===== config.mk =====
export PLATFORM = asap7
export DESIGN_NAME = sram_read_arbiter
export DESIGN_NICKNAME = d
export VERILOG_FILES = /design/src/rtl/sram_arb_pkg.sv /design/src/rtl/rr_arbiter2.sv /design/src/rtl/sram_read_arbiter.sv
export SDC_FILE = /design/constraint.sdc
export NUM_CORES = 1
export LEC_CHECK = 0
export ABC_AREA = 1
export ABC_CLOCK_PERIOD_IN_PS = 415
export BUFFER_PORTS_ARGS = -buffer_cell BUFx4_ASAP7_75t_R
export CORE_MARGIN = 2
export CORE_UTILIZATION = 30
export CORNER = TC
export CTS_BUF_LIST = BUFx16f_ASAP7_75t_R
export CTS_CLUSTER_SIZE = 16
export DETAILED_ROUTE_END_ITERATION = 10
export GPL_TIMING_DRIVEN = 0
export HOLD_SLACK_MARGIN = 10.0
export PLACE_DENSITY_LB_ADDON = 0.05
export SYNTH_ARGS = -nofsm -noshare
export SYNTH_HDL_FRONTEND = slang
export SYNTH_SLANG_ARGS = --single-unit

===== constraint.sdc =====
# times in ps, capacitances in fF
create_clock -name Clk -period 415 [get_ports Clk]
set_input_delay 0 -clock Clk [delete_from_list [all_inputs] [get_ports Clk]]
set_output_delay 0 -clock Clk [all_outputs]
set_load 1 [all_outputs]

===== src/rtl/sram_arb_pkg.sv =====
// Shared types and constants for the board SRAM read arbiter.
//   owner_t     : tag carried with each access through the issue/capture pipeline
//   SRAM_ADDR_W : SRAM word address width
//   SRAM_DATA_W : SRAM data width
package sram_arb_pkg;

    typedef enum logic [1:0] {
        OWN_NONE,
        OWN_DISP,
        OWN_S0,
        OWN_S1
    } owner_t;

    localparam int unsigned SRAM_ADDR_W = 20;
    localparam int unsigned SRAM_DATA_W = 16;

endpackage


===== src/rtl/rr_arbiter2.sv =====
// Two-way round-robin arbiter.
//   req_i    : request bits, one per requester
//   rr_i     : priority pointer; the requester it names wins a tie
//   enable_i : when low, no grant is issued
//   gnt_o    : one-hot grant (all-zero when disabled or idle)
// The pointer itself is kept by the caller so it can decide when a grant
// counts as "used".
module rr_arbiter2 (
    input  logic [1:0] req_i,
    input  logic       rr_i,
    input  logic       enable_i,
    output logic [1:0] gnt_o
);

    always_comb begin
        gnt_o = 2'b00;
        if (enable_i) begin
            unique case (req_i)
                2'b01:   gnt_o = 2'b01;
                2'b10:   gnt_o = 2'b10;
                2'b11:   gnt_o = rr_i ? 2'b10 : 2'b01;
                default: gnt_o = 2'b00;
            endcase
        end
    end

endmodule


===== src/rtl/sram_read_arbiter.sv =====
// Read arbiter for the single 16-bit board SRAM.
// The display owns every even (phase 0) cycle it asks for; all other cycles go
// round-robin to the sprite fetch (requester 0) and platform scanner
// (requester 1). Fixed two-cycle read latency for every owner.
//   Clk, Reset             : system clock, synchronous active-high reset
//   disp_req/addr          : display request for the current phase 0 slot
//   disp_data/valid        : returned display word and its one-cycle strobe
//   sec_req/addr0/addr1    : secondary requests, held until sec_gnt
//   sec_gnt                : combinational one-hot grant (address accepted)
//   sec_data/valid         : returned secondary word, one-hot strobe
//   SRAM_*                 : registered SRAM pins, read-only (WE_N tied high)
module sram_read_arbiter
    import sram_arb_pkg::*;
#(
    parameter int unsigned ADDR_W = SRAM_ADDR_W,
    parameter int unsigned DATA_W = SRAM_DATA_W
) (
    input  logic              Clk,
    input  logic              Reset,
    input  logic              disp_req,
    input  logic [ADDR_W-1:0] disp_addr,
    output logic [DATA_W-1:0] disp_data,
    output logic              disp_valid,
    input  logic [1:0]        sec_req,
    input  logic [ADDR_W-1:0] sec_addr0,
    input  logic [ADDR_W-1:0] sec_addr1,
    output logic [1:0]        sec_gnt,
    output logic [DATA_W-1:0] sec_data,
    output logic [1:0]        sec_valid,
    input  logic [DATA_W-1:0] SRAM_DQ,
    output logic [ADDR_W-1:0] SRAM_ADDR,
    output logic              SRAM_CE_N,
    output logic              SRAM_OE_N,
    output logic              SRAM_UB_N,
    output logic              SRAM_LB_N,
    output logic              SRAM_WE_N
);

    logic              phase_q, phase_d;
    logic              rr_q, rr_d;
    owner_t            iss_own_q, iss_own_d;
    logic [ADDR_W-1:0] sram_addr_q, sram_addr_d;
    logic              sram_ctl_n_q, sram_ctl_n_d;
    logic [DATA_W-1:0] disp_data_q, disp_data_d;
    logic              disp_valid_q, disp_valid_d;
    logic [DATA_W-1:0] sec_data_q, sec_data_d;
    logic [1:0]        sec_valid_q, sec_valid_d;

    logic              disp_win;
    logic [1:0]        arb_gnt;

    // Display only claims phase 0; an idle display slot falls through.
    assign disp_win = ~phase_q & disp_req;

    // Gate with Reset so no grant is accepted in a cycle whose issue is discarded.
    rr_arbiter2 u_rr_arbiter2 (
        .req_i    (sec_req),
        .rr_i     (rr_q),
        .enable_i (~disp_win & ~Reset),
        .gnt_o    (arb_gnt)
    );

    assign sec_gnt = arb_gnt;

    // Issue decision and pointer update.
    always_comb begin
        iss_own_d   = OWN_NONE;
        sram_addr_d = sram_addr_q;
        rr_d        = rr_q;
        phase_d     = ~phase_q;
        if (disp_win) begin
            iss_own_d   = OWN_DISP;
            sram_addr_d = disp_addr;
        end else if (arb_gnt[0]) begin
            iss_own_d   = OWN_S0;
            sram_addr_d = sec_addr0;
            rr_d        = 1'b1;
        end else if (arb_gnt[1]) begin
            iss_own_d   = OWN_S1;
            sram_addr_d = sec_addr1;
            rr_d        = 1'b0;
        end
        sram_ctl_n_d = (iss_own_d == OWN_NONE);
    end

    // Capture and steering are merged: SRAM_DQ is sampled straight into the
    // owner's output register so the strobe lands two cycles after the grant,
    // and data registers only load on their own strobe so they hold otherwise.
    always_comb begin
        disp_data_d  = disp_data_q;
        sec_data_d   = sec_data_q;
        disp_valid_d = (iss_own_q == OWN_DISP);
        sec_valid_d  = {iss_own_q == OWN_S1, iss_own_q == OWN_S0};
        if (iss_own_q == OWN_DISP) begin
            disp_data_d = SRAM_DQ;
        end
        if ((iss_own_q == OWN_S0) || (iss_own_q == OWN_S1)) begin
            sec_data_d = SRAM_DQ;
        end
    end

    always_ff @(posedge Clk) begin
        if (Reset) begin
            phase_q      <= 1'b0;
            rr_q         <= 1'b0;
            iss_own_q    <= OWN_NONE;
            sram_addr_q  <= '0;
            sram_ctl_n_q <= 1'b1;
            disp_data_q  <= '0;
            disp_valid_q <= 1'b0;
            sec_data_q   <= '0;
            sec_valid_q  <= 2'b00;
        end else begin
            phase_q      <= phase_d;
            rr_q         <= rr_d;
            iss_own_q    <= iss_own_d;
            sram_addr_q  <= sram_addr_d;
            sram_ctl_n_q <= sram_ctl_n_d;
            disp_data_q  <= disp_data_d;
            disp_valid_q <= disp_valid_d;
            sec_data_q   <= sec_data_d;
            sec_valid_q  <= sec_valid_d;
        end
    end

    assign SRAM_ADDR  = sram_addr_q;
    assign SRAM_CE_N  = sram_ctl_n_q;
    assign SRAM_OE_N  = sram_ctl_n_q;
    assign SRAM_UB_N  = sram_ctl_n_q;
    assign SRAM_LB_N  = sram_ctl_n_q;
    assign SRAM_WE_N  = 1'b1;
    assign disp_data  = disp_data_q;
    assign disp_valid = disp_valid_q;
    assign sec_data   = sec_data_q;
    assign sec_valid  = sec_valid_q;

endmodule


# Word-level counts from Yosys, hierarchy flattened
# Index checks and enable logic that the tools add are counted.
dict set report classes {
  addsub 0
  multipliers 0
  div 0
  order_cmp 0
  eq_ne 6
  shifts 0
  n_mux 11
  bitwise 5
  reduce_logical 5
}
# op count
set op_table {}
lappend op_table {{2-to-1 mux 20 bit} 3}
lappend op_table {{2-to-1 mux 2 bit} 5}
lappend op_table {{equality test 2 bit (second input constant)} 4}
lappend op_table {{case mux 2 bit (3 select lines)} 1}
lappend op_table {{equality test 2 x 1 -> 1 bit (second input constant)} 2}
lappend op_table {{inverter 1 bit} 3}
lappend op_table {{nonzero test 3 bit} 1}
lappend op_table {{AND 1 bit} 2}
lappend op_table {{logical NOT 2 bit} 1}
lappend op_table {{2-to-1 mux 1 bit} 2}
lappend op_table {{AND reduction 2 bit} 1}
lappend op_table {{nonzero test 2 bit} 1}
lappend op_table {{logical OR 1 bit} 1}
dict set report word_totals {
  ff_bits 60
  latchBits 0
  mem_bits_rw 0
  mem_bits_ro 0
  out_inout_bits 62
  wordCells 36
  n_memories 0
}

# Depth between registers and ports, before layout
# Gate-level depths: netlist (run 1).
dict set report logic_depth {
  word_depth 9
  mapped_depth 9
  depth_no_buf 7
}

# Modules after synthesis
# Synthesis (run 1) repeated with hierarchy kept, for this count alone.
dict set report hier_totals {
  hier_cells 399
  area_unflattened_um2 46.977
}
# mod instances cells_each area_each_um2 seq_area_each_um2
set modules_own_cells {}
lappend modules_own_cells {sram_read_arbiter 1 392 46.160 17.496}
lappend modules_own_cells {rr_arbiter2 1 7 0.816 0.000}

# Worst setup path after synthesis (run 1)
# Ideal clock, no wire load.
dict set report synth_timing {
  path_type {register to register}
  startpoint {register phase_q}
  endpoint {register sram_addr_q[11], in the netlist SRAM_ADDR[11]}
  setup_ps 20.3
  arrival_time_ps 212.8
  setup_slack_ps 181.8
  path_stages_with_launch 9
  synth_period_minus_slack_ps 233.2
  path_cell_list {DFFHQNx1 > AOI21x1 > INVx2 > NOR2x2 > INVx1 > NAND2x1 > BUFx3 > OAI21x1 > NOR2x1}
}
dict set report synth_between {
  elab_chain_cells 7
  elab_cells_between_ends 8
  cone_classes {mux: 3; bitwise: 4; reduce/logical: 1}
}
# item line_no
set synth_lines {}
lappend synth_lines {{start, declared} sram_read_arbiter.sv:39} ;# logic phase_q, phase_d;
lappend synth_lines {{start signal, assigned} sram_read_arbiter.sv:114} ;# phase_q <= phase_d;
lappend synth_lines {{inverter 1 bit *} sram_read_arbiter.sv:53} ;# assign disp_win = ~phase_q & disp_req;
lappend synth_lines {{AND 1 bit *} sram_read_arbiter.sv:53}
lappend synth_lines {{inverter 1 bit (no source line)} n/a}
lappend synth_lines {{AND 1 bit} sram_read_arbiter.sv:59} ;# .enable_i (~disp_win & ~Reset),
lappend synth_lines {{2-to-1 mux 2 bit} rr_arbiter2.sv:17} ;# if (enable_i) begin
lappend synth_lines {{2-to-1 mux 20 bit} sram_read_arbiter.sv:74} ;# end else if (arb_gnt[0]) begin
lappend synth_lines {{2-to-1 mux 20 bit} sram_read_arbiter.sv:71} ;# if (disp_win) begin
lappend synth_lines {{end signal, assigned} sram_read_arbiter.sv:117} ;# sram_addr_q <= sram_addr_d;
lappend synth_lines {{end, declared} sram_read_arbiter.sv:42} ;# logic [ADDR_W-1:0] sram_addr_q, sram_addr_d;
# Mark *: on every way between the ends. The rest lies on a longest branch, timed or not.
# A chain may end at the register's enable or synchronous reset.

# Worst setup path in the final report (run 1)
dict set report layout_timing {
  startpoint {register rr_q}
  endpoint {register sram_addr_q[1], in the netlist SRAM_ADDR[1]}
}
dict set report layout_between {
  elab_chain_cells 5
  elab_cells_between_ends 6
  cone_classes {mux: 5; reduce/logical: 1}
}
# item line_no
set layout_lines {}
lappend layout_lines {{start, declared} sram_read_arbiter.sv:40} ;# logic rr_q, rr_d;
lappend layout_lines {{start signal, assigned} sram_read_arbiter.sv:115} ;# rr_q <= rr_d;
lappend layout_lines {{2-to-1 mux 2 bit *} rr_arbiter2.sv:21} ;# 2'b11: gnt_o = rr_i ? 2'b10 : 2'b01;
lappend layout_lines {{case mux 2 bit (3 select lines) *} rr_arbiter2.sv:18} ;# unique case (req_i)
lappend layout_lines {{2-to-1 mux 2 bit *} rr_arbiter2.sv:17}
lappend layout_lines {{2-to-1 mux 20 bit} sram_read_arbiter.sv:74}
lappend layout_lines {{2-to-1 mux 20 bit} sram_read_arbiter.sv:71}
# Marked as above.

==> impl_metrics.yaml, run 1 <==
power:
  total_power_uw: 606
  power.density_mw_per_mm2: 8030
  p_leak_nw: 68.3
  ir_drop_uv: 3040
final_layout:
  antenna_cells: 0
  final_cell_mix: "BUFx4 (140), BUFx2 (113), INVx1 (65)"
  stdcell_area_um2: 75.5
  final_common_cell: "BUFx4"
  nets: 719
  drive_gt1_share_pct: 50.2
  final_cells: 734
  area_growth_pct: 52.8
critical_path:
  crit_family: "buffers and inverters"
  slowest_stage: "DFFHQNx1"
  crit_path_end_kind: "flop"
  cp_common_cell: "BUFx2"
  r2r_slack_ps: 143
  max_stage_delay_ps: 69
  reg2reg_from: "rr_q$_SDFFE_PP0P_"
  worstPathCellList: "INVx1, AOI21x1, BUFx2, NAND3x1, AOI21x1, BUFx2, NOR2x1, BUFx2, NOR2x1"
  timing.critical_path.to: "SRAM_ADDR[1]$_SDFFE_PP0P_"
  startpoint: "rr_q$_SDFFE_PP0P_"
  critPathBufInv: 4
  critPathKind: "flop to flop"
  critPathLaunchType: "flop"
  crit_arrival_ps: 304
  cp.required_ps: 447
  r2r_cells: 9
  r2r-end: "SRAM_ADDR[1]$_SDFFE_PP0P_"
  crit_cells: 9
  path_max_fanout: 10
yosys:
  yosysWarnings: 1
  syn-cell-area_um2: 49.4
  synth_seq_cells: 60
  netlist_instances: 406
  synth_fp_nets: 487
  syn_avg_cell_area_um2: 0.122
  ys_seq_area_share_pct: 35.4
  netlist-cell-type-count: 17
die:
  core_area_um2: 158
  die_h_um: 16.8
  io_pins: 143
  fp.dieArea_um2: 283
  initial_core_util_pct: 31.2
  die_x_um: 16.8
  num_rows: 46
routing:
  wirelength_um: 1330
  drtIter0Drc: 38
  firstDrtPassIters: 3
  num_vias: 4037
  antenna_left: 0
  drcViolationCount: 0
  routed_via_density: 5.50
  route.detailed.wl_per_inst_um: 1.82
placed_design:
  io_buffers: 140
  place.gp.congestion: 0.541
  dpl.cell_count: 638
  postPlaceCellArea_um2: 66.4
  place.detailed.hpwl_um: 1100
clock_network:
  worstSkewPairLatency_ps: 46
  cts.clk_slew.worst_paths_ps: 10
  cts_buffer_depth: 2
  root_buffer: "BUFx16f"
  cts_htree_levels: 3
  clkSinkCount: 60
  cts_tree: "done"
  numCtsBuffers: 9
  cts_resized: 0
  postCtsSetupRepairBufs: 0
timing:
  fin_tns_setup_ps: 0
  slew_viol_final: 0
  relSlewSlack_pct: 77.2
  finalCritPeriodShare_pct: 65.4
  finalHoldViolations: 0
  worstMarginPinSlew_ps: 73.1
  max_freq_mhz: 3680
  clock_skew_ps: 3.55
  whs_ps: 12.4
  grt_setup_unrepaired: "false"
  fin_crit_ps: 272
  final-setup-viol-count: 0
run:
  cap_violations: 0
outcome:
  status: "finished, final reports clean"
min_path:
  min_path_type: "input port to flop"
global_routing:
  grt_max_degree: 11
  grt_pass1_vias: 4049
  gr-total-overflow: 0
  grt_pass1_wl_um: 2130
  gr-usage-all-layers_pct: 5.81
## layout make-up
type                       instances  area, um2
tap                               92       2.68
timing repair buffer             221       20.2
clock inverter                     6      0.335
tie                                1     0.0437
multi-input combinational        245       26.4
fill                             905       82.8
sequential                        60       17.5
buffer                            35       2.60
clock buffer                       9       2.89
inverter                          65       2.86
## Yosys cell counts, drive strengths merged
master,number,area share [%]
OA211,16,3.8
AOI21,24,5.7
BUF,35,5.3
OA21,32,6.6
AND3,2,0.35
OAI21,63,15
DFFHQN,60,35
NAND2,39,6.9
AND2,2,0.35
NOR2,45,8.1
NAND3,20,6.5
AO21,2,0.35
TIEHI,1,0.089
INV,65,5.8
## worst min path at each step
stage          slack (ps)                          to  cells after the start        start
3_5_place_dp           23       disp_valid$_SDFF_PP0_                      2        Reset
5_1_grt                11   disp_data[9]$_SDFFE_PP0P_                      3   SRAM_DQ[9]
3_3_place_gp           23       disp_valid$_SDFF_PP0_                      2        Reset
4_1_cts                11  disp_data[11]$_SDFFE_PP0P_                      3  SRAM_DQ[11]
2_1_floorplan          17                  sec_gnt[1]                      2   sec_req[1]
6_report               12  disp_data[11]$_SDFFE_PP0P_                      3  SRAM_DQ[11]
## kinds of logic (layout without fill, tap and decap cells)
family          count (synthesis)  in the layout  share of synthesized area (%)
simple gates                  108            108                           22.2
other cells                     1              1                         0.0885
compound gates                137            137                           31.3
buf+inv                       100            336                           11.0
flops                          60             60                           35.4
## stage by stage
stage          worst slack, ps  utilization (%)
2_1_floorplan              182                -
3_3_place_gp               158             41.9
3_5_place_dp               159             41.9
4_1_cts                    145             47.7
5_1_grt                    134             47.7
6_report                   143             47.7
## repair_timing
item,CTS,global route
endpoints found under the hold margin,55,0
endpoints found under the setup margin,0,0
hold buffers,81,0
## worst register-to-register path: stages, from the launching register on
cell and delay [ps]:
DFFHQNx1 69, INVx1 25, AOI21x1 18, BUFx2 48
NAND3x1 21, AOI21x1 15, BUFx2 23, NOR2x1 9
BUFx2 21, NOR2x1 9
## state kept, by name (all words and copies together), names as in the netlist
signal      cells
phase_q         1
disp_valid      1
SRAM_CE_N       1
disp_data      16
sec_valid       2
SRAM_ADDR      20
sec_data       16
iss_own_q       2
rr_q            1
## per-layer routing
layer | vias up | global-route usage (%) | routed length [um]
M3 | 198 | 10.6 | 568
M4 | 75 | 3.34 | 153
M5 | 0 | 2.41 | 77
M7 | - | 0 | 0
M6 | 0 | 0 | 0
M2 | 2007 | 12.1 | 533
M1 | 1757 | - | -
## power by group
part | switching, mW | total [mW] | internal [mW]
logic | 0.0821 | 0.175 | 0.0931
registers | 0.00636 | 0.202 | 0.196
clock network | 0.0775 | 0.229 | 0.151
Note: power is estimated with default switching activity, not from simulation.
==> inputs of run 2 (changes only) <==
--- a/config.mk
+++ b/config.mk
@@ -5,8 +5,8 @@
 export SDC_FILE = /design/constraint.sdc
 export NUM_CORES = 1
 export LEC_CHECK = 0
-export ABC_AREA = 1
-export ABC_CLOCK_PERIOD_IN_PS = 415
+export ABC_AREA = 0
+export ABC_CLOCK_PERIOD_IN_PS = 260
 export BUFFER_PORTS_ARGS = -buffer_cell BUFx4_ASAP7_75t_R
 export CORE_MARGIN = 2
 export CORE_UTILIZATION = 30
==> constraint.sdc (replaced) <==
# times in ps, capacitances in fF
create_clock -name Clk -period 260 [get_ports Clk]
set_input_delay 0 -clock Clk [delete_from_list [all_inputs] [get_ports Clk]]
set_output_delay 0 -clock Clk [all_outputs]
set_load 1 [all_outputs]
==> impl_metrics.yaml, run 2 <==
critical_path:
  path_max_fanout: 10
  r2r_slack_ps: 27
  critPathLaunchType: "flop"
  critPathKind: "flop to primary output"
  timing.critical_path.to: "sec_gnt[0]"
  crit_arrival_ps: 240
  reg2reg_from: "iss_own_q[0]$_SDFF_PP0_"
  r2r-end: "disp_data[10]$_SDFFE_PP0P_"
  startpoint: "phase_q$_SDFF_PP0_"
  cp.required_ps: 260
  r2r_cells: 4
  crit_path_end_kind: "primary output"
routing:
  firstDrtPassIters: 4
  antenna_left: 0
  drtIter0Drc: 48
  route.detailed.wl_per_inst_um: 2.05
  drcViolationCount: 0
  routed_via_density: 5.80
  num_vias: 3790
  wirelength_um: 1340
global_routing:
  gr-total-overflow: 0
  grt_pass1_wl_um: 2030
  grt_pass1_vias: 3712
  top_usage_layer: "M2"
  grt_use_m2_pct: 12.7
  m4_usage_pct: 3.98
  grt_max_degree: 11
  m3_usage_pct: 11.6
  gr-usage-all-layers_pct: 6.35
final_layout:
  nets: 645
  drive_gt1_share_pct: 62.5
  stdcell_area_um2: 68.9
  final_cells: 654
  antenna_cells: 0
  largest_reg_flops: 20
  fill_cells: 768
  final_common_cell: "BUFx4"
  fin_util_pct: 49.7
  final_cell_mix: "BUFx4 (141), BUFx2 (97), INVx1 (64)"
  area_growth_pct: 59.1
power:
  ir_drop_uv: 4970
  clock_power_share_pct: 41.6
  p_switching_uw: 223
  intPower_uw: 685
  power_frac_seq_pct: 34.9
  comb_power_share_pct: 23.5
  power.density_mw_per_mm2: 13200
  switching_share_pct: 24.5
  p_leak_nw: 65.8
yosys:
  yosys.area.top_type: "DFFHQNx1"
  synth_seq_cells: 60
  syn-cell-area_um2: 43.3
  syn_avg_cell_area_um2: 0.128
  netlist_instances: 338
  yosysWarnings: 1
  synth_area_leaders: "DFFHQNx1 (40%), AO31x2 (11%), OA211x2 (9.2%), OR3x1 (8.7%), INVx1 (6.5%)"
  yosysMostFrequentCell: "INVx1"
  synth_fp_nets: 419
  yosysTopAreaCellShare_pct: 40.4
  ys.flop_type: "DFFHQNx1"
  ys_top_cells_by_count: "INVx1 (64), DFFHQNx1 (60), OR3x1 (43)"
  synth-async-reset-ratio_pct: 0
  ys_seq_area_share_pct: 40.4
  netlist-cell-type-count: 20
clock_network:
  cts.clk_slew.worst_paths_ps: 10
  cts_resized: 0
  root_buffer: "BUFx16f"
  cts_htree_levels: 3
  worstSkewPairLatency_ps: 47
  cts_tree: "done"
  clkSinkCount: 60
  cts_buffer_depth: 2
  numCtsBuffers: 9
timing:
  worstMarginPinSlew_ps: 68.5
  finalCritPeriodShare_pct: 92.2
  finalHoldViolations: 0
  slew_viol_final: 0
  fin_tns_setup_ps: 0
  clock_skew_ps: 3.67
  final-setup-viol-count: 0
  whs_ps: 11.2
  fin_crit_ps: 240
  grt_setup_unrepaired: "false"
  relSlewSlack_pct: 78.6
  max_freq_mhz: 4170
die:
  initial_core_util_pct: 31.2
  num_rows: 43
  fp.dieArea_um2: 256
  io_pins: 143
  die_x_um: 16.0
  die_h_um: 16.0
  core_area_um2: 139
placed_design:
  place.gp.congestion: 0.539
  dpl.cell_count: 565
  place.detailed.hpwl_um: 1020
  io_buffers: 141
  postPlaceCellArea_um2: 60.2
min_path:
  min_from: "sec_addr1[19]"
  min_path_type: "input port to flop"
run:
  cap_violations: 0
outcome:
  status: "finished, final reports clean"
==> run 2: cell count changes after synthesis, moves of 18 or more <==
cell,delta
AO31x2,+20
AOI21x1,-23
NAND2x1,-36
NAND3x1,-20
NOR2x1,-24
OA211x2,+18
OAI21x1,-63
OR3x1,+43
==> run 2: stage by stage <==
step           total power, mW  setup WS (ps)
4_1_cts                  0.916           13.7
6_report                 0.908           20.3
3_3_place_gp             0.516           24.6
3_5_place_dp             0.516           26.0
2_1_floorplan            0.427           55.3
5_1_grt                  0.937           6.00
==> run 2: kinds of logic after synthesis <==
logic type / Yosys count / share of synthesized area [%]
simple gates: 87 / 17.6
flops: 60 / 40.4
compound gates: 96 / 29.6
buf+inv: 94 / 12.3
other cells: 1 / 0.101
==> run 2: how the worst min path moves through the flow <==
stage / end / slack [ps] / depth (start not counted)
5_1_grt: SRAM_ADDR[19]$_SDFFE_PP0P_ / 10 / 3
3_5_place_dp: iss_own_q[0]$_SDFF_PP0_ / 26 / 2
3_3_place_gp: iss_own_q[0]$_SDFF_PP0_ / 27 / 2
6_report: SRAM_ADDR[19]$_SDFFE_PP0P_ / 11 / 3
4_1_cts: disp_data[0]$_SDFFE_PP0P_ / 10 / 3
2_1_floorplan: iss_own_q[0]$_SDFF_PP0_ / -5 / 1
==> run 2: critical path, cell delays in order, from the launching register on <==
cell      delay, ps
DFFHQNx1         59
NAND2x1          38
BUFx2            44
AND2x2           26
BUFx4            23
==> run 2: per-layer routing <==
layer | routed length (um) | vias to the layer above | share of wire [%]
M2 | 526 | 1943 | 39
M5 | 91 | 0 | 6.8
M7 | 0 | - | 0
M1 | - | 1570 | -
M6 | 0 | 0 | 0
M4 | 135 | 79 | 10
M3 | 585 | 198 | 44
==> run 2: area by class of cell <==
| class | count | area (um2) | area share, % |
|---|---|---|---|
| buffer | 29 | 2.43 | 3.54 |
| clock buffer | 9 | 2.89 | 4.19 |
| clock inverter | 6 | 0.408 | 0.593 |
| inverter | 65 | 2.87 | 4.17 |
| multi-input combinational | 183 | 20.4 | 29.7 |
| sequential | 60 | 17.5 | 25.4 |
| tap | 86 | 2.51 | 3.64 |
| tie | 1 | 0.0437 | 0.0635 |
| timing repair buffer | 215 | 19.8 | 28.7 |
==> run 2: power by group through the flow <==
| stage | combinational, mW | clock (mW) | sequential (mW) |
|---|---|---|---|
| 6_report | 0.214 | 0.378 | 0.317 |
| 5_1_grt | 0.226 | 0.393 | 0.318 |
| 3_5_place_dp | 0.193 | 0 | 0.323 |
| 2_1_floorplan | 0.106 | 0 | 0.322 |
| 4_1_cts | 0.216 | 0.383 | 0.317 |
| 3_3_place_gp | 0.193 | 0 | 0.323 |
==> run 2: what timing repair did <==
item / 4_1_cts / 5_1_grt
setup buffers: 0 / 0
hold buffers: 69 / 5
setup endpoints to repair: 0 / 0
hold endpoints to repair: 40 / 5
==> inputs of run 3 (changes only) <==
--- a/config.mk
+++ b/config.mk
@@ -5,7 +5,7 @@
 export SDC_FILE = /design/constraint.sdc
 export NUM_CORES = 1
 export LEC_CHECK = 0
-export ABC_AREA = 0
+export ABC_AREA = 1
 export ABC_CLOCK_PERIOD_IN_PS = 260
 export BUFFER_PORTS_ARGS = -buffer_cell BUFx4_ASAP7_75t_R
 export CORE_MARGIN = 2
@@ -16,6 +16,7 @@
 export DETAILED_ROUTE_END_ITERATION = 10
 export GPL_TIMING_DRIVEN = 0
 export HOLD_SLACK_MARGIN = 10.0
+export MAX_ROUTING_LAYER = M5
 export PLACE_DENSITY_LB_ADDON = 0.05
 export SYNTH_ARGS = -nofsm -noshare
 export SYNTH_HDL_FRONTEND = slang
==> impl_metrics.yaml, run 3 (synthesis gave the netlist of run 1 again) <==
routing:
  drcViolationCount: 0
  routed_via_density: 5.52
  route.detailed.wl_per_inst_um: 1.83
  num_vias: 4072
  wirelength_um: 1350
  firstDrtPassIters: 2
  drtIter0Drc: 46
  antenna_left: 0
critical_path:
  cp.required_ps: 292
  crit_arrival_ps: 281
  path_max_fanout: 10
  slowest_stage: "DFFHQNx1"
  reg2reg_from: "rr_q$_SDFFE_PP0P_"
  r2r_slack_ps: 11
  max_stage_delay_ps: 65
  crit_path_end_kind: "flop"
  critPathKind: "flop to flop"
  worstPathCellList: "INVx1, AOI21x1, BUFx2, NAND3x1, AOI21x1, BUFx2, NOR2x1, NOR2x1"
  r2r-end: "SRAM_ADDR[3]$_SDFFE_PP0P_"
  r2r_cells: 8
  critPathLaunchType: "flop"
placed_design:
  place.detailed.hpwl_um: 1100
  place.gp.congestion: 0.576
  io_buffers: 140
global_routing:
  gr-total-overflow: 0
  grt_pass1_wl_um: 2110
  gr-usage-all-layers_pct: 7.60
  grt_max_degree: 11
  grt_pass1_vias: 4112
clock_network:
  cts.clk_slew.worst_paths_ps: 10
  clkSinkCount: 60
  worstSkewPairLatency_ps: 46
  cts_tree: "done"
  numCtsBuffers: 9
  cts_buffer_depth: 2
  root_buffer: "BUFx16f"
  cts_htree_levels: 3
timing:
  final-setup-viol-count: 0
  worstMarginPinSlew_ps: 73.2
  whs_ps: 12.4
  finalHoldViolations: 0
  finalCritPeriodShare_pct: 95.7
  fin_crit_ps: 249
  max_freq_mhz: 4020
  clock_skew_ps: 3.55
  relSlewSlack_pct: 77.1
  slew_viol_final: 0
final_layout:
  final_common_cell: "BUFx4"
  area_growth_pct: 53.7
  antenna_cells: 0
  drive_gt1_share_pct: 50.5
  largest_reg_flops: 20
  nets: 723
  fin_util_pct: 48.0
  final_cell_mix: "BUFx4 (140), BUFx2 (112), INVx1 (65)"
run:
  cap_violations: 0
min_path:
  min_path_cells: 3
  hold_end: "disp_data[11]$_SDFFE_PP0P_"
  min_from: "SRAM_DQ[11]"
  min_path_type: "input port to flop"
power:
  p_leak_nw: 68.7
  total_power_uw: 965
  ir_drop_uv: 4850
  power.density_mw_per_mm2: 12700
die:
  die_x_um: 16.8
  die_h_um: 16.8
  fp.dieArea_um2: 283
  io_pins: 143
  core_area_um2: 158
  num_rows: 46
  initial_core_util_pct: 31.2
outcome:
  status: "finished, final reports clean"
## run 3: cell count changes in the layout (fill, tap and decap cells not counted), moves of 5 or more
cell / change
OA211x2: -18
BUFx2: +15
AOI21x1: +23
OAI21x1: +63
NAND2x1: +36
OR3x1: -43
AO31x2: -20
NOR2x1: +24
INVx3: -5
OR2x2: -16
AO21x1: -16
OA21x2: +11
NAND3x1: +20
## run 3: worst max-delay path by stage
stage	end	from	slack, ps	depth (start not counted)
after floorplan	SRAM_ADDR[11]$_SDFFE_PP0P_	phase_q$_SDFF_PP0_	27	8
after global placement	SRAM_ADDR[3]$_SDFFE_PP0P_	phase_q$_SDFF_PP0_	3	8
after detailed placement	SRAM_ADDR[3]$_SDFFE_PP0P_	phase_q$_SDFF_PP0_	4	8
after CTS	sec_gnt[0]	phase_q$_SDFF_PP0_	2	5
after global routing	SRAM_ADDR[10]$_SDFFE_PP0P_	phase_q$_SDFF_PP0_	-0.6	8
final	SRAM_ADDR[3]$_SDFFE_PP0P_	rr_q$_SDFFE_PP0P_	11	8
## run 3: routing by layer
metal / vias up / routed length, um / global-route usage [%]
M2: 2036 / 553 / 12.5
M3: 194 / 569 / 10.6
M7: - / 0 / -
M4: 77 / 144 / 3.10
M5: 0 / 81 / 2.51
M1: 1765 / - / -
M6: 0 / 0 / -
## run 3: cell type report
| class | instances | area (um2) |
|---|---|---|
| Tie cell | 1 | 0.0437 |
| Buffer | 35 | 2.70 |
| Clock inverter | 6 | 0.335 |
| Clock buffer | 9 | 2.89 |
| Fill cell | 879 | 82.3 |
| Inverter | 65 | 2.86 |
| Tap cell | 92 | 2.68 |
| Sequential cell | 60 | 17.5 |
| Multi-Input combinational cell | 245 | 26.4 |
| Timing Repair Buffer | 225 | 20.5 |
## run 3: repair_timing
action                     4_1_cts  5_1_grt
hold endpoints to repair        55        0
hold buffers                    81        0
pin swaps                        0        1
setup buffers                    0        4
resized for setup                1        3
setup endpoints to repair        1       21
## run 3: stage by stage
step | area (um2) | cells | TNS (ps) | setup slack (ps)
floorplan | 49.4 | 406 | 0 | 26.8
global placement | 66.4 | 638 | 0 | 2.67
detailed placement | 66.4 | 638 | 0 | 4.10
CTS | 75.5 | 734 | 0 | 1.70
global route | 76.0 | 738 | -0.961 | -0.558
finish | 76.0 | 738 | 0 | 11.1
## run 3: report_power, final
group | switching (mW) | total [mW] | internal (mW)
clock network | 0.124 | 0.366 | 0.241
registers | 0.00997 | 0.322 | 0.312
logic | 0.131 | 0.277 | 0.146
## run 3: critical path: cells and delay by family, from the launching register on
| kind | cells | cell delay (ps) |
|---|---|---|
| AOI/OAI and AO/OA | 2 | 32 |
| buffers and inverters | 3 | 92 |
| DFF | 1 | 65 |
| and+or+nand+nor | 3 | 40 |
